`src/rtl/onehot_enc_pipe.sv`:
```
// Pipelined, flow-controlled one-hot to binary encoder with zero/multi-hot flags
// and a saturating error counter. Define ONEHOT_ENC_PRIORITY_EN for lowest-set-bit encoding.
module onehot_enc_pipe #(
  parameter int ONEHOT_WIDTH  = 16,
  parameter int BIN_WIDTH     = $clog2(ONEHOT_WIDTH),
  parameter int LATENCY       = 2,
  parameter int ERR_CNT_WIDTH = 8
) (
  input  logic                     clk,
  input  logic                     arst,
  input  logic [ONEHOT_WIDTH-1:0]  in_onehot,
  input  logic                     in_valid,
  output logic                     in_ready,
  output logic [BIN_WIDTH-1:0]     out_bin,
  output logic                     out_zero,
  output logic                     out_multi,
  output logic                     out_valid,
  input  logic                     out_ready,
  input  logic                     err_clr,
  output logic [ERR_CNT_WIDTH-1:0] err_count
);

  typedef struct packed {
    logic [BIN_WIDTH-1:0] bin;
    logic                 zero;
    logic                 multi;
  } payload_t;

  payload_t                      enc;
  logic     [LATENCY-1:0]        valid_q, valid_d, load, up_valid;
  payload_t [LATENCY-1:0]        data_q, data_d, up_data;
  logic     [ERR_CNT_WIDTH-1:0]  err_q, err_d;

  // NOTE: every variable written in a combinational block gets a default
  // first, so no path leaves it unassigned and no latch is inferred.
  always_comb begin : encode
    logic seen;
    enc  = '0;
    seen = 1'b0;
    for (int i = 0; i < ONEHOT_WIDTH; i++) begin
      if (in_onehot[i]) begin
        if (seen) enc.multi = 1'b1;
`ifdef ONEHOT_ENC_PRIORITY_EN
        if (!seen) enc.bin = BIN_WIDTH'(i);
`else
        enc.bin = enc.bin | BIN_WIDTH'(i);
`endif
        seen = 1'b1;
      end
    end
    enc.zero = !seen;
  end

  // A stage may load when it is empty or everything downstream of it moves.
  always_comb begin : flow
    logic ld;
    load              = '0;
    ld                = out_ready || !valid_q[LATENCY-1];
    load[LATENCY-1]   = ld;
    for (int k = LATENCY - 2; k >= 0; k--) begin
      ld      = ld || !valid_q[k];
      load[k] = ld;
    end
  end

  always_comb begin : upstream
    up_valid    = '0;
    up_data     = '0;
    up_valid[0] = in_valid;
    up_data[0]  = enc;
    for (int k = 1; k < LATENCY; k++) begin
      up_valid[k] = valid_q[k-1];
      up_data[k]  = data_q[k-1];
    end
  end

  // Payload only moves with a valid word, so idle cycles leave the outputs quiet.
  always_comb begin : advance
    valid_d = valid_q;
    data_d  = data_q;
    for (int k = 0; k < LATENCY; k++) begin
      if (load[k]) begin
        valid_d[k] = up_valid[k];
        if (up_valid[k]) data_d[k] = up_data[k];
      end
    end
  end

  always_comb begin : err_next
    err_d = err_q;
    if (err_clr) begin
      err_d = '0;
    end else if (in_valid && in_ready && (enc.zero || enc.multi) && (err_q != '1)) begin
      err_d = err_q + ERR_CNT_WIDTH'(1);
    end
  end

  // NOTE: sequential state uses non-blocking assignments so every register
  // samples its pre-edge inputs regardless of statement order. The payload
  // registers are reset as well because the outputs must read zero after reset.
  always_ff @(posedge clk or posedge arst) begin
    if (arst) begin
      valid_q <= '0;
      data_q  <= '0;
      err_q   <= '0;
    end else begin
      valid_q <= valid_d;
      data_q  <= data_d;
      err_q   <= err_d;
    end
  end

  assign in_ready  = load[0];
  assign out_valid = valid_q[LATENCY-1];
  assign out_bin   = data_q[LATENCY-1].bin;
  assign out_zero  = data_q[LATENCY-1].zero;
  assign out_multi = data_q[LATENCY-1].multi;
  assign err_count = err_q;

endmodule

```
`config.mk`:
```
export PLATFORM = ihp-sg13g2
export DESIGN_NAME = onehot_enc_pipe
export DESIGN_NICKNAME = d
export VERILOG_FILES = /design/src/rtl/onehot_enc_pipe.sv
export SDC_FILE = /design/constraint.sdc
export NUM_CORES = 1
export LEC_CHECK = 0
export BUFFER_PORTS_ARGS = -buffer_cell sg13g2_buf_2
export CAP_MARGIN = 10
export CORE_MARGIN = 18
export CORE_UTILIZATION = 54
export DETAILED_ROUTE_END_ITERATION = 12
export GPL_TIMING_DRIVEN = 0
export PLACE_DENSITY = 0.91
export RECOVER_POWER = 50
export SLEW_MARGIN = 20
export SYNTH_ARGS = -nofsm -noshare
export SYNTH_HDL_FRONTEND = slang
export SYNTH_SLANG_ARGS = --single-unit
```
`constraint.sdc`:
```
create_clock -name clk -period 1.5 [get_ports clk]
set_input_delay 0.15 -clock clk [delete_from_list [all_inputs] [get_ports clk]]
set_output_delay 0.15 -clock clk [all_outputs]
set_load 0.1 [all_outputs]
```
# After elaboration in Yosys (flattened, before gate mapping)
# Cells that the tools add are included.
[word_totals]
output_inout_bits = 16
register_bits = 22
word_cells = 86
[classes]
n_eq_ne = 1
n_reduce_logical = 12
addsub = 1
muxes = 63
[op_table]
columns = ["operator", "n"]
rows = [
  ["$mux 1", 47],
  ["$mux 4", 8],
  ["$mux 8", 2],
  ["$mux 3", 4],
  ["$add 8x1->8 const B", 1],
  ["$ne 8x8->1 const B", 1],
  ["$mux 2", 2],
  ["$reduce_and 2->1", 2],
  ["$logic_and 1x1->1", 3],
  ["$logic_not 1->1", 3],
  ["$logic_or 1x1->1", 3],
  ["$reduce_bool 2->1", 1],
]

# Longest topological paths before layout
# Gate-level depths: netlist of run 1.
[logic_depth]
word_depth = 36
depth_mapped = 7
ltp_nobuf = 7

# Worst setup path before layout of run 1
# OpenSTA, ideal clock, no wires.
[synth_path]
path_type = "register -> register"
startpoint = "register valid_q[1]"
endpoint = "register data_q[5] (netlist name)"
arrival_ns = 1.898
slack_ns = -0.517
synth_period_minus_slack_ns = 2.017
required_ns = 1.381
path_stages_with_launch = 6
path_cell_list = "dfrbpq_1 nand3b_1 nand2_1 buf_1 a21oi_1 a21o_1"
[synth_via]
elab_chain_cells = 4
[synth_lines]
columns = ["item", "line", "text"]
rows = [
  ["from (decl)", "30", "logic [LATENCY-1:0] valid_q, valid_d, load, up_valid;"],
  ["from (signal assigned)", "107", "valid_q <= valid_d;"],
  ["$logic_not 1->1", "58", "ld = out_ready || !valid_q[LATENCY-1];"],
  ["$logic_or 1x1->1", "58", ""],
  ["$logic_or 1x1->1", "61", "ld = ld || !valid_q[k];"],
  ["net in_ready", "13", "output logic in_ready,"],
  ["$reduce_and 2->1 (no line)", "-", ""],
  ["to (signal assigned)", "108", "data_q <= data_d;"],
  ["to (decl)", "31", "payload_t [LATENCY-1:0] data_q, data_d, up_data;"],
]
# The timed path passes the listed nets, and every way through them passes these cells.
# A chain may end at the register's enable or synchronous reset.

# Final worst setup path of run 1
[layout_path]
startpoint = "input in_onehot[3]"
endpoint = "register err_q[1], in the netlist err_count[1]"
[layout_via]
elab_chain_cells = 29
[layout_lines]
columns = ["item", "line", "text"]
rows = [
  ["from (decl)", "11", "input logic [ONEHOT_WIDTH-1:0] in_onehot,"],
  ["$mux 1", "41", "if (in_onehot[i]) begin"],
  ["$mux 1", "42", "if (seen) enc.multi = 1'b1;"],
  ["$mux 1", "41", ""],
  ["$mux 1", "42", ""],
  ["$mux 1", "41", ""],
  ["$mux 1", "42", ""],
  ["$mux 1", "41", ""],
  ["$mux 1", "42", ""],
  ["(+12 left out)", "-", ""],
  ["$mux 1", "41", ""],
  ["$mux 1", "42", ""],
  ["$mux 1", "41", ""],
  ["$mux 1", "42", ""],
  ["$mux 1", "41", ""],
  ["$logic_or 1x1->1 (*)", "93", "end else if (in_valid && in_ready && (enc.zero || enc.multi) && (err_q != '1)) begin"],
  ["$logic_and 1x1->1 (*) (2 in series)", "93", ""],
  ["$reduce_bool 2->1 (no line) (*)", "-", ""],
  ["to (signal assigned)", "109", "err_q <= err_d;"],
  ["to (decl)", "32", "logic [ERR_CNT_WIDTH-1:0] err_q, err_d;"],
]
# Every way passes the cells marked *; elsewhere a longest branch is shown, timed or not.

==> run_results.csv, run 1 <==
group,metric,value,unit
run_status,status,"completed",
worst_setup_path,cp_slowest_cell,"nand4_1",
power,combPwrFrac,21.7,%
routing,routed_wl,4586,um
clocking,htree_levels,2,
power,pwr_density_cell,464.2,nW/um2
power,p_sw_share,25.21,%
power,pwr-share-clk,14.4,%
cells_and_area,area_growth,18.36,%
timing,holdWs,130.7,ps
routing,drc,0,
global_route,gr-usage-metal3,8.390,%
synthesis,avgSynthCellArea,16.52,um2
routing,metal4_length,193,um
clocking,clock_sinks,22,
synthesis,synthesis.nets,167,
hold_path,hold_start,"in_valid",
routing,vias_per_cell,6.145,
timing,fin_ws,178.2,ps
placement,numPortBuffers,35,
worst_setup_path,cp.required,1590,ps
synthesis,yosysWarningCount,1,
clocking,cts_buffers,5,
routing,dr.pass1.iters,4,
routing,num_vias,1186,
global_route,grt_pass1_wl,7459,um
worst_setup_path,cp_cell_sequence,"buf_2 -> nor4_2 -> nand4_1 -> xnor2_1 -> a21o_1 -> a21o_2 -> and4_1 -> mux2_1",
timing,drv_slew,0,
power,ir_drop,2.989,mV
clocking,cts_resized,0,
synthesis,netlist_instances,146,
synthesis,yosysUniqueCellTypes,31,
routing,drtIter0Drc,67,
worst_setup_path,regToRegEndpoint,"err_count[0]$_DFFE_PP0P_",
placement,place_ws,-12.27,ps
clocking,clk_latency,200,ps
routing,wl_metal2,2708,um
timing,tightest_slew,420.8,ps
worst_setup_path,critPathLaunchType,"input pin",
synthesis,yosysSeqAreaShare,44.70,%
worst_setup_path,crit_buf_inv,1,
timing,rsz0062_at_grt,"no",
timing,setup_viol,0,
synthesis,netlist_area,2411,um2
worst_setup_path,cp_top_family,"simple AND/OR/NAND/NOR gates",
timing,hold_viol,0,
power,internal_power,0.9908,mW
power,power_switching,0.3340,mW
timing,fmax,756.5,MHz
timing,min_period_over_period,88.12,%
global_route,grt-ovfl-total,0,
floorplanning,io_pins,37,
clocking,ctsHoldBuffers,0,
global_route,use_metal2,18.39,%
global_route,first_global_vias,1185,
job,cap_violations,0,
clocking,root_buffer,"buf_2",
cells_and_area,layout_common_cells,"38 x buf_2, 22 x dfrbpq_1, 13 x nor2_1, 11 x mux2_1, 11 x buf_1",
floorplanning,die_x,102.8,um
clocking,postCtsSetupRepairBufs,0,
cells_and_area,final_core_util,67.05,%
hold_path,hold_class,"in2reg",
cells_and_area,diodes,0,
routing,wl_metal3,1685,um
cells_and_area,nets,214,
clocking,cts_tree,"built",
routing,wl_per_cell,23.76,um
floorplanning,die-area,10570,um2
cells_and_area,layout-drive-gt1-share,26.42,%
routing,antenna_left,0,
floorplanning,die_y,102.8,um
cells_and_area,final_common_cell,"buf_2",
global_route,grt_max_degree,9,
global_route,grt_antenna_before_repair,0,
power,power_frac_seq,64.0,%
worst_setup_path,rr_worst_depth,7,
cells_and_area,n_fill_cell,219,
timing,maxSlewHeadroom,83.22,%
worst_setup_path,ff2ff_setup_slack,290,ps
floorplanning,tap_cells,0,
placement,gp_congestion,0.4846,
clocking,cts.clk_slew.worst_paths,70,ps
floorplanning,core_area,4257,um2
worst_setup_path,end_kind,"flip-flop",
timing,drv_fanout,0,
clocking,clockBufferDepth,2,
hold_path,whs_path_depth,2,
worst_setup_path,cp_max_fo,6,
hold_path,hold_end,"valid_q[0]$_DFFE_PP0P_",
synthesis,synth.ff_latch_count,22,
floorplanning,initial_core_util,56.65,%
global_route,grt_util_all_layers,6.345,%
worst_setup_path,cp_slowest_stage_delay,260,ps
timing,finalCriticalPeriod,1322,ps
power,p_leak,103.1,nW
worst_setup_path,critPathArrivalTime,1410,ps
synthesis,ys.flop_type,"dfrbpq_1",
worst_setup_path,r2r-start,"err_count[1]$_DFFE_PP0P_",
placement,dp_hpwl,3727,um
timing,fin_worst_skew,4.171,ps
floorplanning,rows,17,
worst_setup_path,path_class,"in2reg",
global_route,gr-usage-metal4,0,%
global_route,top_usage_layer,"Metal2",
registers in the layout (all words and copies together) (netlist names):
signal / flops
data_q: 6
err_count: 8
out_multi: 1
valid_q: 2
out_zero: 1
out_bin: 4
power by group through the flow:
stage	registers (mW)	clock network [mW]	logic, mW
after floorplan	0.901	0	0.169
after global placement	0.859	0	0.277
after detailed placement	0.862	0	0.288
after CTS	0.849	0.195	0.289
after global routing	0.850	0.218	0.307
final	0.847	0.191	0.287
layer usage:
| metal | vias up | share of wire (%) |
|---|---|---|
| Metal4 | 0 | 4.2 |
| Metal3 | 34 | 37 |
| Metal2 | 519 | 59 |
| Metal5 | - | 0 |
| Metal1 | 633 | - |
synthesized netlist by cell type (2+ instances only):
cell / number / area share, %
a21o_1: 6 / 3.2
nand4_1: 5 / 2.3
nand3_1: 4 / 1.5
buf_1: 5 / 1.5
a21oi_1: 11 / 4.1
nand3b_1: 4 / 2.1
nor4_1: 5 / 2.3
nor3_1: 8 / 3.0
o21ai_1: 5 / 1.9
nor4_2: 3 / 2.7
mux2_1: 11 / 8.3
nand2_1: 7 / 2.1
buf_4: 2 / 1.2
nand2b_1: 4 / 1.5
dfrbpq_1: 22 / 45
inv_1: 4 / 0.90
nor2b_1: 7 / 2.6
and2_1: 5 / 1.9
and4_1: 3 / 1.8
xnor2_1: 2 / 1.2
nor2_1: 13 / 3.9
cells by family after synthesis:
family          Yosys count  synth area share (%)
flops                    22                 44.70
xor+xnor                  3                 1.806
mux                      11                 8.277
compound gates           26                 11.44
simple gates             72                 29.57
buf+inv                  12                 4.214
how the worst max path moves through the flow:
stage	from	endpoint	slack [ps]	cells after the start
floorplan	valid_q[1]$_DFFE_PP0P_	err_count[3]$_DFFE_PP0P_	-260	6
global placement	in_onehot[11]	err_count[1]$_DFFE_PP0P_	10	8
finish	in_onehot[3]	err_count[1]$_DFFE_PP0P_	180	8
global route	in_onehot[11]	err_count[6]$_DFFE_PP0P_	60	8
CTS	in_onehot[3]	err_count[1]$_DFFE_PP0P_	190	8
detailed placement	in_onehot[3]	err_count[1]$_DFFE_PP0P_	-10	8
cell type report:
type	count	area (um2)	share of cell area (%)
Clock inverter	2	10.89	0.3814
Multi-Input combinational cell	112	1252	43.87
Sequential cell	22	1078	37.76
Clock buffer	5	45.36	1.589
Buffer	8	96.16	3.369
Timing Repair Buffer	40	350.2	12.27
Inverter	4	21.77	0.7629
stage by stage:
step	setup TNS, ps	instances	power [mW]	cell area [um2]
global placement	0	181	1.136	2767
global route	0	193	1.376	2854
finish	0	193	1.325	2854
detailed placement	-12.27	186	1.150	2803
floorplan	-2703	146	1.071	2449
CTS	0	193	1.333	2859
Note: power is estimated with default switching activity, not from simulation.
==> run 2: changes to the inputs <==
--- a/config.mk
+++ b/config.mk
@@ -11,7 +11,7 @@
 export CORE_UTILIZATION = 54
 export DETAILED_ROUTE_END_ITERATION = 12
 export GPL_TIMING_DRIVEN = 0
-export PLACE_DENSITY = 0.91
+export PLACE_DENSITY = 0.81
 export RECOVER_POWER = 50
 export SLEW_MARGIN = 20
 export SYNTH_ARGS = -nofsm -noshare
==> run 2 against run 1 <==
  * Global-route usage fell by 0.13 points
  * Die area is the same
  * Sequential power barely moved
  * Clock power grew 2%
  * Sequential share of layout area is 0.22 points higher
  * Non-clock buffer count stayed put
  * Worst setup slack lost 42 ps
  * Count of clock-buffer cells in the layout is the same
  * Register-to-register slack better by 20 ps
  * Core utilization shrank 0.38 points
  * Critical path type unchanged
  * Largest cell class unchanged
  * Largest power group unchanged
==> run_results.csv, run 2 (synthesized netlist as in run 1, its figures left out) <==
group,metric,value,unit
routing,drtIter0Drc,44,
worst_setup_path,r2r-start,"err_count[0]$_DFFE_PP0P_",
worst_setup_path,cp_slowest_cell,"nand4_1",
routing,vias_per_cell,6.187,
worst_setup_path,rr_worst_depth,7,
placement,gp_congestion,0.5684,
floorplanning,die_x,102.8,um
timing,fin_setup_tns,0,ps
timing,fin_worst_skew,6.022,ps
routing,antenna_left,0,
floorplanning,initial_core_util,56.65,%
timing,finalCriticalPeriod,1364,ps
worst_setup_path,crit_start,"in_onehot[3]",
timing,fmax,733.1,MHz
clocking,cts_tree,"built",
routing,dr.pass1.iters,4,
clocking,cts_buffers,5,
global_route,grt_util_all_layers,6.217,%
cells_and_area,final_common_cell,"buf_2",
hold_path,hold_class,"in2reg",
timing,drv_slew,0,
cells_and_area,largest_reg_flops,8,
floorplanning,rows,17,
worst_setup_path,cp.required,1590,ps
clocking,cts.clk_slew.worst_paths,60,ps
worst_setup_path,critPathArrivalTime,1450,ps
worst_setup_path,critPathLaunchType,"input pin",
job,cap_violations,0,
routing,num_vias,1194,
floorplanning,io_pins,37,
clocking,cts_resized,0,
cells_and_area,final_core_util,66.67,%
floorplanning,die-area,10570,um2
clocking,clockBufferDepth,2,
floorplanning,die_y,102.8,um
worst_setup_path,regToRegEndpoint,"err_count[0]$_DFFE_PP0P_",
cells_and_area,area_growth,17.68,%
timing,rsz0062_at_grt,"no",
cells_and_area,layout_common_cells,"33 x buf_2, 22 x dfrbpq_1, 17 x buf_1, 13 x nor2_1, 11 x mux2_1",
worst_setup_path,cp_cell_sequence,"buf_2 -> nor4_2 -> nand4_1 -> xnor2_1 -> a21o_1 -> a21o_2 -> and4_1 -> mux2_1",
cells_and_area,layout-drive-gt1-share,23.32,%
placement,dp_hpwl,3584,um
worst_setup_path,cp_max_fo,6,
clocking,clk_latency,210,ps
routing,drc,0,
cells_and_area,diodes,0,
worst_setup_path,end_kind,"flip-flop",
global_route,grt_max_degree,9,
power,p_leak,102.8,nW
clocking,ctsHoldBuffers,0,
floorplanning,tap_cells,0,
power,pwr_density_cell,466.9,nW/um2
run_status,status,"completed",
timing,min_period_over_period,90.94,%
clocking,htree_levels,2,
routing,wl_per_cell,22.90,um
global_route,grt_antenna_before_repair,0,
timing,holdWs,117.5,ps
global_route,grt_pass1_wl,7142,um
routing,routed_wl,4419,um
clocking,postCtsSetupRepairBufs,0,
timing,maxSlewHeadroom,82.95,%
floorplanning,core_area,4257,um2
power,ir_drop,4.191,mV
worst_setup_path,cp_slowest_stage_delay,280,ps
timing,drv_fanout,0,
timing,hold_viol,0,
cells_and_area,nets,214,
worst_setup_path,ff2ff_setup_slack,310,ps
global_route,first_global_vias,1175,
worst_setup_path,path_class,"in2reg",
global_route,grt-ovfl-total,0,
placement,numPortBuffers,35,
timing,setup_viol,0,
timing,tightest_slew,427.4,ps
clocking,root_buffer,"buf_2",
worst_setup_path,crit_path_end,"err_count[1]$_DFFE_PP0P_",
clocking,clock_sinks,22,
-- run 2: worst max-delay path, delay by kind of cell --
kind                   cells  cell delay [ps]
AO/OA/AOI/OAI              2              300
XOR/XNOR                   1              150
buffers and inverters      1               80
multiplexers               1              130
AND/OR/NAND/NOR            3              650
-- run 2: through the flow --
step	setup WS (ps)	instances	cell area [um2]	power [mW]
floorplan	-261.8	146	2449	1.071
finish	135.9	193	2838	1.325
global placement	-4.113	181	2767	1.138
detailed placement	-65.55	186	2803	1.149
CTS	151.0	193	2859	1.336
global route	83.42	193	2838	1.373
-- run 2: worst min path at each step --
stage,end,slack [ps],cells past startpoint,startpoint
final,valid_q[0]$_DFFE_PP0P_,120,2,in_valid
after global routing,valid_q[0]$_DFFE_PP0P_,90,2,in_valid
after CTS,valid_q[0]$_DFFE_PP0P_,110,2,in_valid
after detailed placement,data_q[0]$_DFFE_PP0P_,280,2,data_q[0]$_DFFE_PP0P_
after global placement,data_q[0]$_DFFE_PP0P_,280,2,data_q[0]$_DFFE_PP0P_
after floorplan,valid_q[0]$_DFFE_PP0P_,250,1,in_valid
-- run 2: report_power, final --
group	switching (mW)	internal, mW
Combinational	0.194	0.0891
Sequential	0.0183	0.828
Clock	0.125	0.0706
Total	0.337	0.988
-- run 2: final cells by class --
| type | instances | area (um2) |
|---|---|---|
| Sequential cell | 22 | 1078 |
| Buffer | 8 | 88.91 |
| Clock buffer | 5 | 45.36 |
| Fill cell | 219 | 1419 |
| Clock inverter | 2 | 10.89 |
| Multi-Input combinational cell | 112 | 1252 |
| Inverter | 4 | 21.77 |
| Timing Repair Buffer | 40 | 341.1 |
-- run 2: routing by layer --
metal / wire, um / global-route usage [%] / vias to the layer above
Metal1: - / - / 633
Metal2: 2282 / 16.16 / 546
Metal3: 2071 / 9.584 / 15
Metal4: 65 / 0 / 0
Metal5: 0 / 0 / -
==> run 3: changes to the inputs <==
--- a/config.mk
+++ b/config.mk
@@ -12,7 +12,7 @@
 export DETAILED_ROUTE_END_ITERATION = 12
 export GPL_TIMING_DRIVEN = 0
 export PLACE_DENSITY = 0.81
-export RECOVER_POWER = 50
+export RECOVER_POWER = 100
 export SLEW_MARGIN = 20
 export SYNTH_ARGS = -nofsm -noshare
 export SYNTH_HDL_FRONTEND = slang
==> run 3 against run 2 <==
  * Clock skew up 1.5 ps
  * Maximum frequency fell by 2.2%
  * Sequential cell count is the same
  * Via count down 0.59%
  * Core utilization is 0.77 points lower
  * Total power fell by 0.81%
  * First-iteration DRC count grew 16%
  * Die area unchanged
  * Register-to-register slack about the same
  * Wire length fell by 0.16%
  * Worst hold slack worse by 4.7 ps
  * Highest routed layer unchanged
==> run_results.csv, run 3 (synthesized netlist as in run 1, its figures left out) <==
group,metric,value,unit
timing,fin_ws,105.2,ps
worst_setup_path,critPathLaunchType,"input pin",
timing,fin_worst_skew,7.496,ps
timing,drv_slew,0,
placement,place_area,2803,um2
floorplanning,die_x,102.8,um
clocking,clockBufferDepth,2,
cells_and_area,final_core_util,65.90,%
floorplanning,io_pins,37,
clocking,cts_buffers,5,
power,ir_drop,3.953,mV
global_route,grt_pass1_wl,7142,um
worst_setup_path,cp_slowest_stage_delay,280,ps
floorplanning,tap_cells,0,
worst_setup_path,cp_cell_sequence,"buf_1 -> nor4_2 -> nand4_1 -> xnor2_1 -> a21o_1 -> a21o_2 -> and4_1 -> mux2_1",
timing,drv_fanout,0,
routing,routed_wl,4412,um
floorplanning,die-area,10570,um2
timing,setup_viol,0,
routing,drtIter0Drc,51,
floorplanning,rows,17,
run_status,status,"completed",
cells_and_area,largest_reg_flops,8,
timing,maxSlewHeadroom,82.88,%
routing,top_layer,"Metal4",
routing,dr.pass1.iters,4,
timing,rsz0062_at_grt,"no",
clocking,cts.clk_slew.worst_paths,60,ps
cells_and_area,diodes,0,
worst_setup_path,crit_buf_inv,1,
worst_setup_path,cp_slowest_cell,"nand4_1",
power,pwr_density_cell,468.5,nW/um2
clocking,clock_sinks,22,
timing,holdWs,112.8,ps
cells_and_area,layout-drive-gt1-share,16.58,%
worst_setup_path,cp_max_fo,6,
global_route,grt-ovfl-total,0,
clocking,clk_latency,210,ps
cells_and_area,final_common_cell,"buf_1",
clocking,htree_levels,2,
clocking,ctsHoldBuffers,0,
global_route,grt_antenna_before_repair,0,
placement,place_ws,-65.55,ps
routing,num_vias,1187,
global_route,grt_max_degree,9,
global_route,grt_util_all_layers,6.217,%
cells_and_area,layout_common_cells,"28 x buf_1, 22 x buf_2, 22 x dfrbpq_1, 13 x nor2_1, 11 x mux2_1",
clocking,postCtsSetupRepairBufs,0,
floorplanning,die_y,102.8,um
clocking,cts_tree,"built",
routing,metal4_length,69,um
worst_setup_path,cp_top_family,"simple AND/OR/NAND/NOR gates",
timing,hold_viol,0,
routing,wl_metal2,2285,um
routing,wl_per_cell,22.86,um
placement,numPortBuffers,35,
routing,vias_per_cell,6.150,
cells_and_area,nets,214,
worst_setup_path,cp.required,1590,ps
worst_setup_path,ff2ff_setup_slack,300,ps
floorplanning,initial_core_util,56.65,%
placement,gp_congestion,0.5684,
clocking,cts_resized,0,
worst_setup_path,path_class,"in2reg",
routing,antenna_left,0,
global_route,first_global_vias,1175,
clocking,root_buffer,"buf_2",
cells_and_area,fin_area,2805,um2
timing,min_period_over_period,92.98,%
timing,finalCriticalPeriod,1395,ps
timing,tightest_slew,429.3,ps
power,p_leak,103.0,nW
power,power,1.314,mW
placement,dp_hpwl,3584,um
hold_path,hold_class,"in2reg",
routing,drc,0,
floorplanning,core_area,4257,um2
worst_setup_path,end_kind,"flip-flop",
worst_setup_path,critPathArrivalTime,1480,ps
job,cap_violations,0,
cells_and_area,area_growth,16.33,%
routing,wl_metal3,2057,um
timing,fmax,717.0,MHz
run 3: changes by cell type in the layout (fill, tap and decap cells not counted), sizes merged:
cell,before,now
dlygate4sd2,1,2
buf,52,51
run 3: path summary, 6_finish.rpt:
path                                                from  cells past startpoint                       end
worst min-delay path                            in_valid                      2    valid_q[0]$_DFFE_PP0P_
worst max register to register  err_count[0]$_DFFE_PP0P_                      7  err_count[0]$_DFFE_PP0P_
worst min register to register    valid_q[0]$_DFFE_PP0P_                      1    valid_q[1]$_DFFE_PP0P_
worst max-delay path                        in_onehot[3]                      8  err_count[1]$_DFFE_PP0P_
max in group asynchronous                           arst                      5    valid_q[0]$_DFFE_PP0P_
min in group asynchronous                           arst                      2  err_count[7]$_DFFE_PP0P_
run 3: routing by layer:
metal,track usage [%],vias to the layer above
Metal5,0,-
Metal4,0,0
Metal1,-,633
Metal2,16.16,539
Metal3,9.584,15
run 3: per-stage QoR:
| step | TNS, ps | cells |
|---|---|---|
| 4_1_cts | 0 | 193 |
| 3_3_place_gp | -4.113 | 181 |
| 5_1_grt | 0 | 193 |
| 2_1_floorplan | -2703 | 146 |
| 6_report | 0 | 193 |
| 3_5_place_dp | -229.4 | 186 |
run 3: final cells by class:
cell class,instances,area [um2]
Inverter,4,21.77
Clock inverter,2,10.89
Multi-Input combinational cell,112,1248
Sequential cell,22,1078
Buffer,8,79.83
Timing Repair Buffer,40,321.1
Fill cell,224,1452
Clock buffer,5,45.36
run 3: power breakdown:
group / switching [mW] / internal, mW
Sequential: 0.0183 / 0.828
Combinational: 0.193 / 0.0803
Clock: 0.124 / 0.0706
